$ cat src/rtl/parallel_hps_single_pio_word_packer.sv
// Byte-to-word packer for a 32-bit input PIO.
// Bytes are collected into up to three payload slots. A completed word is
// published on out_port together with a toggle bit, a last flag, a byte count
// and a 4-bit sequence number. The word then stays stable for HOLD_CYCLES
// cycles, during which in_ready is low. The toggle bit makes every publish
// visible to an edge-detecting PIO, even when the payloads are identical.
module parallel_hps_single_pio_word_packer #(
   parameter int unsigned HOLD_CYCLES = 4   // legal range 2..255
) (
   input  logic        clk,
   input  logic        reset,
   input  logic [7:0]  in_data,
   input  logic        in_valid,
   input  logic        in_last,
   output logic        in_ready,
   output logic [31:0] out_port,
   output logic [15:0] word_count
);

   typedef enum logic {
      ST_FILL = 1'b0,
      ST_HOLD = 1'b1
   } state_t;

   state_t      r_state;
   state_t      w_state_next;

   logic        r_in_ready;
   logic [1:0]  r_slot;
   logic [15:0] r_buf;         // bytes 0 and 1 of the word being filled
   logic [3:0]  r_seq;
   logic [7:0]  r_hold_cnt;
   logic [31:0] r_out;
   logic [15:0] r_word_count;

   logic        w_accept;
   logic        w_complete;
   logic        w_hold_done;
   logic        w_ready_next;
   logic [1:0]  w_count;
   logic [23:0] w_payload;

   // A byte is taken only while the registered ready is high; the word closes on slot 2 or on in_last.
   assign w_accept    = in_valid & r_in_ready & (r_state == ST_FILL);
   assign w_complete  = w_accept & ((r_slot == 2'd2) | in_last);
   assign w_hold_done = (r_state == ST_HOLD) && (r_hold_cnt == 8'(HOLD_CYCLES - 1));

   // State register.
   always_ff @(posedge clk or posedge reset) begin
      if (reset) begin
         r_state <= ST_FILL;
      end else begin
         // NOTE: sequential state is always updated with <= so that every flop samples pre-edge values.
         r_state <= w_state_next;
      end
   end

   // Next-state logic: FILL until a word completes, HOLD until the hold counter expires.
   always_comb begin
      // NOTE: a default assignment comes first, so every path drives the signal and no latch is inferred.
      w_state_next = r_state;
      case (r_state)
         ST_FILL: if (w_complete)  w_state_next = ST_HOLD;
         ST_HOLD: if (w_hold_done) w_state_next = ST_FILL;
         default:                  w_state_next = ST_FILL;
      endcase
   end

   // Output decode: next value of the ready flop and the word assembled from the completing byte.
   always_comb begin
      w_ready_next = (w_state_next == ST_FILL);
      w_count      = r_slot + 2'd1;
      w_payload    = '0;
      case (r_slot)
         2'd0:    w_payload = {16'h0000, in_data};
         2'd1:    w_payload = {8'h00, in_data, r_buf[7:0]};
         default: w_payload = {in_data, r_buf};
      endcase
   end

   // Datapath: ready flop, hold counter, slot/buffer fill and word publication.
   always_ff @(posedge clk or posedge reset) begin
      if (reset) begin
         r_in_ready   <= 1'b0;
         r_hold_cnt   <= '0;
         r_slot       <= '0;
         r_buf        <= '0;
         r_seq        <= '0;
         r_out        <= '0;
         r_word_count <= '0;
      end else begin
         r_in_ready <= w_ready_next;

         if (r_state == ST_HOLD && !w_hold_done) begin
            r_hold_cnt <= r_hold_cnt + 8'd1;
         end else begin
            r_hold_cnt <= '0;
         end

         if (w_complete) begin
            r_out        <= {~r_out[31], in_last, w_count, r_seq, w_payload};
            r_seq        <= r_seq + 4'd1;
            r_word_count <= r_word_count + 16'd1;
            r_slot       <= '0;
            r_buf        <= '0;
         end else if (w_accept) begin
            r_slot <= r_slot + 2'd1;
            if (r_slot == 2'd0) begin
               r_buf[7:0] <= in_data;
            end else begin
               r_buf[15:8] <= in_data;
            end
         end
      end
   end

   assign in_ready   = r_in_ready;
   assign out_port   = r_out;
   assign word_count = r_word_count;

endmodule

$ cat config.mk
export PLATFORM = ihp-sg13g2
export DESIGN_NAME = parallel_hps_single_pio_word_packer
export DESIGN_NICKNAME = d
export VERILOG_FILES = /design/src/rtl/parallel_hps_single_pio_word_packer.sv
export SDC_FILE = /design/constraint.sdc
export NUM_CORES = 1
export LEC_CHECK = 0
export ABC_CLOCK_PERIOD_IN_PS = 1630
export BUFFER_PORTS_ARGS = -buffer_cell sg13g2_buf_2
export CORE_UTILIZATION = 50
export CTS_CLUSTER_DIAMETER = 200
export CTS_CLUSTER_SIZE = 7
export DETAILED_ROUTE_END_ITERATION = 10
export GPL_ROUTABILITY_DRIVEN = 0
export PLACE_DENSITY = 0.81
export SLEW_MARGIN = 10
export SYNTH_ARGS = -nofsm -noshare
export SYNTH_HDL_FRONTEND = slang
export SYNTH_SLANG_ARGS = --single-unit
$ cat constraint.sdc
create_clock -name clk -period 1.63 [get_ports clk]
set_input_delay 0 -clock clk [delete_from_list [all_inputs] [get_ports clk]]
set_output_delay 0 -clock clk [all_outputs]
set_load 0.05 [all_outputs]
==> results of run 1 <==
sequential cells by signal, indices dropped and copies added (netlist names):
name        count
word_count     16
r_state         1
r_seq           4
in_ready        1
r_hold_cnt      8
out_port       32
r_slot          2
r_buf          16
synth_stat cells, types with 2 or more instances:
master	n	area, sq um
a21oi_1	25	226.8
a21oi_2	3	43.55
a22oi_1	8	86.79
and2_1	5	45.36
and4_1	3	43.55
buf_1	4	29.03
buf_2	6	54.43
buf_8	3	70.76
dfrbpq_1	80	3919
inv_1	15	81.65
mux2_1	21	381.0
nand2_1	9	65.32
nand3_1	15	136.1
nand4_1	14	152.4
nor2_1	22	159.7
nor2b_1	16	145.2
nor3_1	2	18.14
o21ai_1	12	108.9
or4_1	2	29.03
xnor2_1	20	290.3
xor2_1	9	130.6
how the worst max path moves through the flow:
stage / endpoint / slack, ns / startpoint / cells past startpoint
after floorplan: in_ready / 0.03 / reset / 1
after global placement: r_buf[12] / 0.35 / r_state / 5
after detailed placement: r_buf[11] / 0.34 / r_state / 6
after CTS: word_count[6] / 0.31 / r_state / 6
after global routing: word_count[6] / 0.17 / r_state / 6
final: word_count[6] / 0.32 / r_slot[1] / 6
worst max-delay path: stages (launching register included):
cell and delay, ns:
dfrbpq_1 0.27, nand2b_1 0.14, a21oi_2 0.17, buf_2 0.14, buf_1 0.17, nand4_1 0.17, xnor2_1 0.12
layer usage:
layer | share of wire | GRT usage | up-vias
Metal1 | - | - | 1333
Metal2 | 0.57 | 0.1869 | 1148
Metal3 | 0.42 | 0.1076 | 33
Metal4 | 0.0062 | 0 | 0
Metal5 | 0 | 0 | -
power breakdown:
group          total [mW]  switching (mW)  internal (mW)
combinational        2.01            1.29          0.724
sequential           3.94           0.303           3.63
clock                1.22           0.479          0.739
total                7.17            2.07           5.10
through the flow:
step                hold WS [ns]  utilization  instance area (sq um)  std cells
global route              0.2287       0.6138                   7557        416
floorplan                 0.1031            -                   6369        304
CTS                       0.2304       0.6138                   7557        416
global placement          0.1924       0.5673                   6985        388
finish                    0.2438       0.6138                   7557        416
detailed placement        0.2025       0.5673                   6985        388
kinds of logic after synthesis:
family / count (synthesis)
XOR/XNOR: 29
AO/OA/AOI/OAI: 49
buffers and inverters: 30
multiplexers: 21
AND/OR/NAND/NOR: 95
flip-flops: 80
placed cells by master, fill, tap and decap left out, drive strengths merged:
cell	netlist	routed
nand2	9	9
a22oi	8	8
inv	15	15
nor3	2	2
or4	2	2
nor2	23	23
and3	1	1
or2	1	1
nand2b	1	1
nor4	1	1
xor2	9	9
dfrbpq	80	80
a21oi	28	28
and4	3	3
and2	5	5
nand4	14	14
a21o	1	1
nand3	15	15
xnor2	20	20
o21ai	12	12
mux2	21	21
nor2b	17	17
buf	15	116
dlygate4sd3	0	11
nand3b	1	1
layout make-up:
cell class | count | area, sq um
clock buffers | 17 | 391.9
fillers | 603 | 4756
inverters | 15 | 81.65
multi-input cells | 194 | 2154
flip-flops and latches | 80 | 3919
repair buffers | 110 | 1011
==> summary.txt, run 1 <==
Status
  – Status: finished with violations
  – Failing checks: max-fanout violations

Timing
  – Tcrit/Tclk final: 0.8014
  – Achievable Freq: between 0.7 and 0.8 GHz
  – Final Hold Fails: 0
  – Unrepaired setup endpoints after global routing: no
  – Worst rel slew slack: 0.8910
  – Setup TNS: 0 ns
  – Post-layout min period: roughly 1.3 ns
  – Setup ws final: ~0.32 ns
  – Max-fanout violation count: 1
  – Final setup fails: 0
  – Slew Viols, Final: 0
  – Slew @ Worst Pin: between 0.2 and 0.3 ns
  – Setup Skew: ~0.0054 ns

Critical path
  – Worst R2R Setup Slack: about 0.32 ns
  – CP required: about 1.8 ns
  – Element type at the critical path end: flop
  – RR Endpoint: word_count[6]
  – Worst Path Arrival: around 1.5 ns
  – Crit Reg-Reg Startpoint: r_slot[1]
  – Worst setup SP type: flop
  – CP Max Fanout: 8
  – Reg2Reg Depth: 6
  – Crit path kind: flop to flop

Min path
  – Hold path depth: 4
  – Worst Hold Class: input port to flop
  – Hold_sp: in_data[4]
  – Hold EP: out_port[20]

Finish
  – ANT cells: 0
  – Layout area overhead: 18.66%
  – Layout cell share with drive strength beyond 1: 0.2019
  – Nets: 430

CTS
  – Max clock buf depth: 2
  – Hold_buf cts: 11
  – Clock-pin slew on the worst setup and hold paths: approximately 0.030 ns
  – Clk sink count: 80
  – Post-CTS Setup Inserts: 0
  – Max H-tree Level: 4
  – Clk root buf: buf_4
  – CTS tree: built
  – CTS-repair resized insts: 0
  – Clock latency on the worst-skew pair: about 0.34 ns
  – CTS Buf Count: 17

Floorplan
  – Core Rows: 29
  – Horiz. Die Dim: between 100 and 150 um
  – Core area: ~12000 sq um
  – Die Height: between 100 and 150 um
  – IO Count: 61
  – DIE AREA: 21860 sq um
  – Initial Util: 0.5172
  – N_taps: 0

Yosys
  – Mapped cell area: about 6400 sq um
  – Yosys reg bits: 80
  – Post-synthesis sequential area ratio: 0.6154
  – Complex-gate fraction of the synthesized area: 0.07517
  – Yosys cell types: 31
  – Cell count after synthesis: a little over 300
  – Post-Syn Area per Cell: 20.95 sq um
  – Mux cell area share after synthesis: 0.05983
  – Ys Warns: 1
  – Synth Flop Type: dfrbpq_1
  – Syn_nets: ~320
  – Area share of and/or/nand/nor cells after synthesis: 0.1370
  – Largest family of logic cells by synthesized area: simple AND/OR/NAND/NOR gates
  – XOR/XNOR Fraction of Synth Area: 0.06610

Global routing
  – First-pass GRT wire length: about 17000 um
  – GRT Overall Usage: 0.07130
  – Pin count of the biggest net entering global routing: 17
  – Vias in the first global route: 2687
  – Gr ovfl total: 0
  – Initial antenna violation count: 0

Run
  – Max-cap viol count: 0

Power
  – Peak VDD IR: 7912 uV
  – Pwr dens: ~950 nW/um^2
  – Pleak: roughly 350 nW
  – Tot Pwr: just over 7 mW

Drt
  – ANT nets after route: 0
  – DRC: 0
  – Routed wl Metal4: a little under 70 um
  – Routed len/inst: about 26 um
  – DR pass1 iterations: 4
  – Final WL: around 11000 um
  – Vias post-DR: 2514
  – DRT Metal2 WL: 6261 um
  – Vias per std cell: around 6
  – Metal3 WL: between 4000 and 5000 um
  – DRT iter0 DRCs: between 150 and 200

Place
  – IO buf count: 60
  – HPWL Detailed: around 8100 um
  – Post-Place Setup Slack: between 0.3 and 0.4 ns
No activity file was read; power rests on OpenSTA's default activity.
==> run 2: changes to the inputs <==
ABC_CLOCK_PERIOD_IN_PS = 1200   (was 1630)
clock period = 1.2 ns   (was 1.63 ns; I/O delays follow)
==> run 2 against run 1 <==
Effect of this change: the flow still finishes with violations (max-fanout violations); register-to-register slack got worse by 0.23 ns; worst setup slack worse by 0.23 ns; non-clock buffer count increased by 1; global-route usage about the same; largest power group unchanged; hold slack worse by 0.18 ns; die area unchanged; fmax up 18%.
==> summary.txt, run 2 (synthesized netlist as in run 1, its figures left out) <==
Timing
  – Unrepaired setup endpoints after global routing: no
  – Slew @ Worst Pin: 0.2493 ns (-0.02400 ns)
  – Achievable Freq: 0.9002 GHz (+18%)
  – Setup Skew: 0.005282 ns (-0.00008823 ns)
  – Slew Viols, Final: 0 (unchanged)
  – Setup TNS: 0 ns (unchanged)
  – Final setup fails: 0 (unchanged)
  – Final Hold Fails: 0 (unchanged)
  – Max-fanout violation count: 1 (unchanged)
  – Worst rel slew slack: 0.9006 (+0.009570)
  – Tcrit/Tclk final: 0.9257 (+0.1243)
  – Post-layout min period: 1.111 ns (-0.1955 ns)

Place
  – HPWL Detailed: 7936 um (-1.6%)
  – Placed insts: 390 (+0.52%)
  – IO buf count: 60 (unchanged)

Run
  – Max-cap viol count: 0 (unchanged)

Drt
  – DRT Metal2 WL: 5677 um (-9.3%)
  – Metal3 WL: 4656 um (+2.1%)
  – DR pass1 iterations: 4 (unchanged)
  – DRC: 0 (unchanged)
  – Routed wl Metal4: 354 um (+420%)
  – Final WL: 10690 um (-1.9%)
  – ANT nets after route: 0 (unchanged)
  – DR top layer: Metal4
  – Vias per std cell: 6.062 (+0.32%)
  – Routed len/inst: 25.63 um (-2.1%)
  – DRT iter0 DRCs: 189 (-3.1%)
  – Vias post-DR: 2528 (+0.56%)

Global routing
  – First-pass GRT wire length: 17390 um (-0.49%)
  – Initial antenna violation count: 0 (unchanged)
  – Pin count of the biggest net entering global routing: 17 (unchanged)
  – Gr ovfl total: 0 (unchanged)
  – Vias in the first global route: 2696 (+0.33%)
  – GRT Overall Usage: 0.07116 (-0.0001381)

Critical path
  – Crit Reg-Reg Startpoint: r_state
  – Worst setup SP type: flop
  – Element type at the critical path end: flop
  – CP Max Fanout: 6 (-2)
  – Crit path kind: flop to flop
  – Reg2Reg Depth: 6 (unchanged)
  – Worst R2R Setup Slack: 0.09 ns (-0.23 ns)
  – CP required: 1.41 ns (-0.43 ns)
  – Worst Path Arrival: 1.32 ns (-0.20 ns)
  – RR Endpoint: word_count[10]

CTS
  – CTS Buf Count: 17 (unchanged)
  – Clk root buf: buf_4
  – Max H-tree Level: 4 (unchanged)
  – Clock-pin slew on the worst setup and hold paths: 0.03 ns (about the same)
  – Clk sink count: 80 (unchanged)
  – CTS tree: built
  – Clock latency on the worst-skew pair: 0.33 ns (about the same)
  – Max clock buf depth: 2 (unchanged)

Power
  – Pwr dens: 1282 nW/um^2 (+35%)
  – Sequential share of power: 0.544 (-0.005)
  – Combinational power share: 0.287 (+0.006)
  – Clock power frac: 0.169 (about the same)
  – Switching part of the total power: 0.2875 (-0.001201)
  – Pleak: 347.2 nW (-0.67%)
  – Peak VDD IR: 13720 uV (+73%)
  – Internal: 6.979 mW (+37%)
  – Net switching power: 2.816 mW (+36%)

Finish
  – Finished Layout Cells: 417 (+0.24%)
  – Most common cell after layout, fill and taps aside: dfrbpq_1
  – Layout cell share with drive strength beyond 1: 0.2350 (+0.03309)
  – Max reg flops: 32 (unchanged)
  – Most frequent cells in the layout: 79 x dfrbpq_1, 68 x buf_2, 27 x buf_1, 25 x a21oi_1, 22 x nor2_1
  – Layout area overhead: 19.97%
  – Nets: 431 (+0.23%)
  – ANT cells: 0 (unchanged)

Min path
  – Hold path depth: 5 (+1)
  – Hold EP: out_port[8]
  – Worst Hold Class: input port to flop
  – Hold_sp: in_valid

Floorplan
  – Core Rows: 29 (unchanged)
  – Core area: 12310 sq um (unchanged)
  – Die Height: 147.9 um (unchanged)
  – IO Count: 61 (unchanged)
  – DIE AREA: 21860 sq um (unchanged)
  – Horiz. Die Dim: 147.9 um (unchanged)
  – Initial Util: 0.5172 (unchanged)
  – N_taps: 0 (unchanged)

Status
  – Failing checks: max-fanout violations
  – Status: finished with violations
## run 2: through the flow
step	hold WS [ns]	util	total power, mW	setup WS (ns)	area (sq um)
after CTS	0.06768	0.6183	9.844	0.03226	7613
after floorplan	0.1031	-	7.298	0.03643	6370
final	0.05979	0.6205	9.795	0.08919	7640
after global placement	0.1921	0.5732	8.077	0.1152	7058
after global routing	0.05572	0.6205	10.26	0.002364	7640
after detailed placement	0.1979	0.5732	8.155	0.04029	7058
## run 2: layout make-up
| cell class | instances | area, sq um |
|---|---|---|
| fill | 598 | 4672 |
| sequential | 80 | 3921 |
| timing repair buffer | 111 | 1090 |
| inverter | 15 | 83.46 |
| multi-input combinational | 194 | 2154 |
| clock buffer | 17 | 391.9 |
## run 2: worst max-delay path by stage
| stage | from | cells after the start | end |
|---|---|---|---|
| final | r_state | 6 | word_count[10] |
| after global routing | r_state | 6 | word_count[7] |
| after CTS | r_state | 6 | word_count[10] |
| after detailed placement | r_state | 6 | word_count[10] |
| after global placement | r_state | 6 | word_count[9] |
| after floorplan | word_count[1] | 5 | word_count[9] |
## run 2: repair_timing
item | CTS | global route
setup endpoints to repair | 0 | 17
hold buffers | 10 | 0
endpoints found under the hold margin | 46 | 0
setup buffers | 0 | 1
resized for setup | 0 | 7
## run 2: power by group through the flow
stage          Combinational (mW)  Sequential (mW)  Clock [mW]
2_1_floorplan                1.14             6.16           0
3_3_place_gp                 2.74             5.34           0
4_1_cts                      2.83             5.33        1.68
3_5_place_dp                 2.79             5.36           0
6_report                     2.81             5.32        1.66
5_1_grt                      3.04             5.42        1.79
## run 2: per-layer routing
layer / track usage / vias to the layer above
Metal5: 0 / -
Metal4: 0.001691 / 0
Metal3: 0.1081 / 57
Metal2: 0.1839 / 1135
Metal1: - / 1336
## run 2: critical path: stages (launching register included)
cell      delay, ns
dfrbpq_2       0.20
nand3b_1       0.14
a21oi_2        0.14
buf_2          0.13
buf_2          0.12
nand4_1        0.15
xnor2_1        0.12
==> run 3: changes to the inputs <==
--- a/config.mk
+++ b/config.mk
@@ -8,10 +8,10 @@
 export ABC_CLOCK_PERIOD_IN_PS = 1200
 export BUFFER_PORTS_ARGS = -buffer_cell sg13g2_buf_2
-export CORE_UTILIZATION = 50
+export CORE_UTILIZATION = 43
 export CTS_CLUSTER_DIAMETER = 200
 export CTS_CLUSTER_SIZE = 7
 export DETAILED_ROUTE_END_ITERATION = 10
 export GPL_ROUTABILITY_DRIVEN = 0
-export PLACE_DENSITY = 0.81
+export PLACE_DENSITY = 0.72
 export SLEW_MARGIN = 10
 export SYNTH_ARGS = -nofsm -noshare
==> constraint.sdc (replaced) <==
create_clock -name clk -period 1.2 [get_ports clk]
set_input_delay 0.12 -clock clk [delete_from_list [all_inputs] [get_ports clk]]
set_output_delay 0.12 -clock clk [all_outputs]
set_load 0.05 [all_outputs]
==> run 3 against run 2 <==
Effect of this change: the run still ends with max-fanout violations unresolved; sequential share of layout area is 0.085 points lower; register-to-register slack hardly changed; global-route usage is 0.90 points lower; routed wire length is 0.65% lower; combinational power hardly changed; critical endpoint is now r_buf[15].
==> summary.txt, run 3 (synthesized netlist as in run 1, its figures left out) <==
Finish
  – Final core occ: 0.5375 (-0.08299)
  – FILL cells: 780 (+30%)
  – Nets: 436 (+1.2%)
  – Layout area overhead: 20.11%
  – Max reg flops: 32 (unchanged)
  – Multi-input logic area: 2154 sq um (unchanged)
  – Most common cell after layout, fill and taps aside: dfrbpq_1
  – Most frequent cells in the layout: 80 x dfrbpq_1, 68 x buf_2, 35 x buf_1, 25 x a21oi_1, 22 x nor2_1
  – Sequential cell area: 3919 sq um (about the same)
  – ANT cells: 0 (unchanged)
  – Layout cell share with drive strength beyond 1: 0.2275 (-0.007524)
  – Post-route cell area: 7650 sq um (+0.12%)

Drt
  – ANT nets after route: 0 (unchanged)
  – Final WL: 10620 um (-0.65%)
  – Routed len/inst: 25.17 um (-1.8%)
  – Vias post-DR: 2456 (-2.8%)
  – DRC: 0 (unchanged)
  – DR pass1 iterations: 4 (unchanged)
  – Vias per std cell: 5.820 (-4.0%)
  – DRT iter0 DRCs: 157 (-17%)

Power
  – Net switching power: 2.787 mW (-1.0%)
  – Pleak: 458.4 nW (+32%)
  – Clock power frac: 0.169 (about the same)
  – Combinational power share: 0.287 (about the same)
  – Switching part of the total power: 0.2853 (-0.002123)
  – Internal: 6.979 mW (about the same)
  – Tot Pwr: 9.766 mW (-0.30%)
  – Pwr dens: 1277 nW/um^2 (-0.42%)
  – Sequential share of power: 0.544 (about the same)
  – Peak VDD IR: 14700 uV (+7.1%)

CTS
  – Clock latency on the worst-skew pair: 0.33 ns (about the same)
  – Max H-tree Level: 4 (unchanged)
  – Clock-pin slew on the worst setup and hold paths: 0.03 ns (about the same)
  – Clk sink count: 80 (unchanged)
  – CTS Buf Count: 17 (unchanged)
  – CTS tree: built
  – Clk root buf: buf_4
  – Max clock buf depth: 2 (unchanged)

Floorplan
  – Die Height: 156.7 um (+6.0%)
  – Core area: 14230 sq um (+16%)
  – IO Count: 61 (unchanged)
  – Horiz. Die Dim: 156.7 um (+6.0%)
  – DIE AREA: 24550 sq um (+12%)
  – Core Rows: 31 (+6.9%)
  – N_taps: 0 (unchanged)
  – Initial Util: 0.4475 (-0.06971)

Critical path
  – Top cell by count, worst path: buf_1
  – CP Max Fanout: 8 (+2)
  – Largest stage delay, worst path: 0.20 ns (about the same)
  – Worst path cell trace: nand3b_1 -> buf_1 -> a21oi_2 -> buf_1 -> mux2_1
  – Crit path kind: flop to flop
  – Element type at the critical path end: flop
  – CP required: 1.42 ns (about the same)
  – Worst Path Arrival: 1.33 ns (about the same)
  – Slowest CP cell: buf_1
  – Worst setup SP type: flop

Timing
  – Final setup fails: 0 (unchanged)
  – Achievable Freq: 0.8946 GHz (-0.62%)
  – Post-layout min period: 1.118 ns (+0.006986 ns)
  – Setup Skew: 0.002511 ns (-0.002772 ns)
  – Max-fanout violation count: 1 (unchanged)
  – Slew @ Worst Pin: 0.2197 ns (-0.02960 ns)
  – Slew Viols, Final: 0 (unchanged)
  – Min Hold Slack: 0.05432 ns (-0.005469 ns)
  – Final Hold Fails: 0 (unchanged)
  – Tcrit/Tclk final: 0.9315 (+0.005821)
  – Worst rel slew slack: 0.9124 (+0.01180)
  – Setup TNS: 0 ns (unchanged)
  – Unrepaired setup endpoints after global routing: yes

Status
  – Failing checks: max-fanout violations
  – Status: finished with violations

Place
  – IO buf count: 60 (unchanged)
  – Cell area after placement: 7103 sq um (+0.64%)
  – HPWL Detailed: 8058 um (+1.5%)

Min path
  – Worst Hold Class: input port to flop

Global routing
  – Initial antenna violation count: 0 (unchanged)
  – Gr ovfl total: 0 (unchanged)
  – Vias in the first global route: 2653 (-1.6%)
  – GRT Overall Usage: 0.06214 (-0.009016)
  – First-pass GRT wire length: 17110 um (-1.6%)
  – Pin count of the biggest net entering global routing: 17 (unchanged)

Run
  – Max-cap viol count: 0 (unchanged)
[run 3: power groups by stage]
stage               combinational, mW  clock (mW)  sequential (mW)
global route                     3.04        1.80             5.40
floorplan                        1.14           0             6.16
CTS                              2.84        1.69             5.32
detailed placement               2.82           0             5.34
finish                           2.80        1.65             5.31
global placement                 2.76           0             5.33
[run 3: area by class of cell]
type | instances | area share
flip-flops and latches | 80 | 0.5123
multi-input cells | 194 | 0.2815
clock buffers | 17 | 0.05123
repair buffers | 116 | 0.1440
inverters | 15 | 0.01091
[run 3: critical path: cells and delay by family, from the launching register on]
kind,cells,cell delay (ns)
buffers and inverters,2,0.37
AO/OA/AOI/OAI,1,0.09
AND/OR/NAND/NOR,1,0.16
flip-flops,1,0.19
multiplexers,1,0.20
[run 3: layer usage]
metal | GRT usage | wire (um) | vias to the layer above | part of all wire
Metal5 | 0 | 0 | - | 0
Metal4 | 0 | 84 | 0 | 0.0079
Metal2 | 0.1499 | 5674 | 1086 | 0.53
Metal1 | - | - | 1353 | -
Metal3 | 0.1034 | 4861 | 17 | 0.46
[run 3: repair_timing]
item,CTS,global route
resized for setup,0,3
hold buffers,8,0
setup buffers,0,2
setup endpoints to repair,0,13
hold endpoints to repair,8,0
[run 3: path summary, 6_finish.rpt]
check                        startpoint            to  slack [ns]  depth (start not counted)
max in group asynchronous         reset  out_port[15]        0.63                          5
hold / removal                  in_last  out_port[28]        0.05                          3
hold reg to reg            out_port[31]  out_port[31]        0.28                          1
setup reg to reg               in_ready     r_buf[15]        0.08                          5
min in group asynchronous         reset  out_port[17]        0.19                          3
setup / recovery               in_ready     r_buf[15]        0.08                          5
[run 3: stage by stage]
stage	cells	setup slack, ns
finish	422	0.08221
CTS	420	0.06347
global route	422	-0.01725
detailed placement	395	0.08647
floorplan	304	0.03643
global placement	394	0.09347
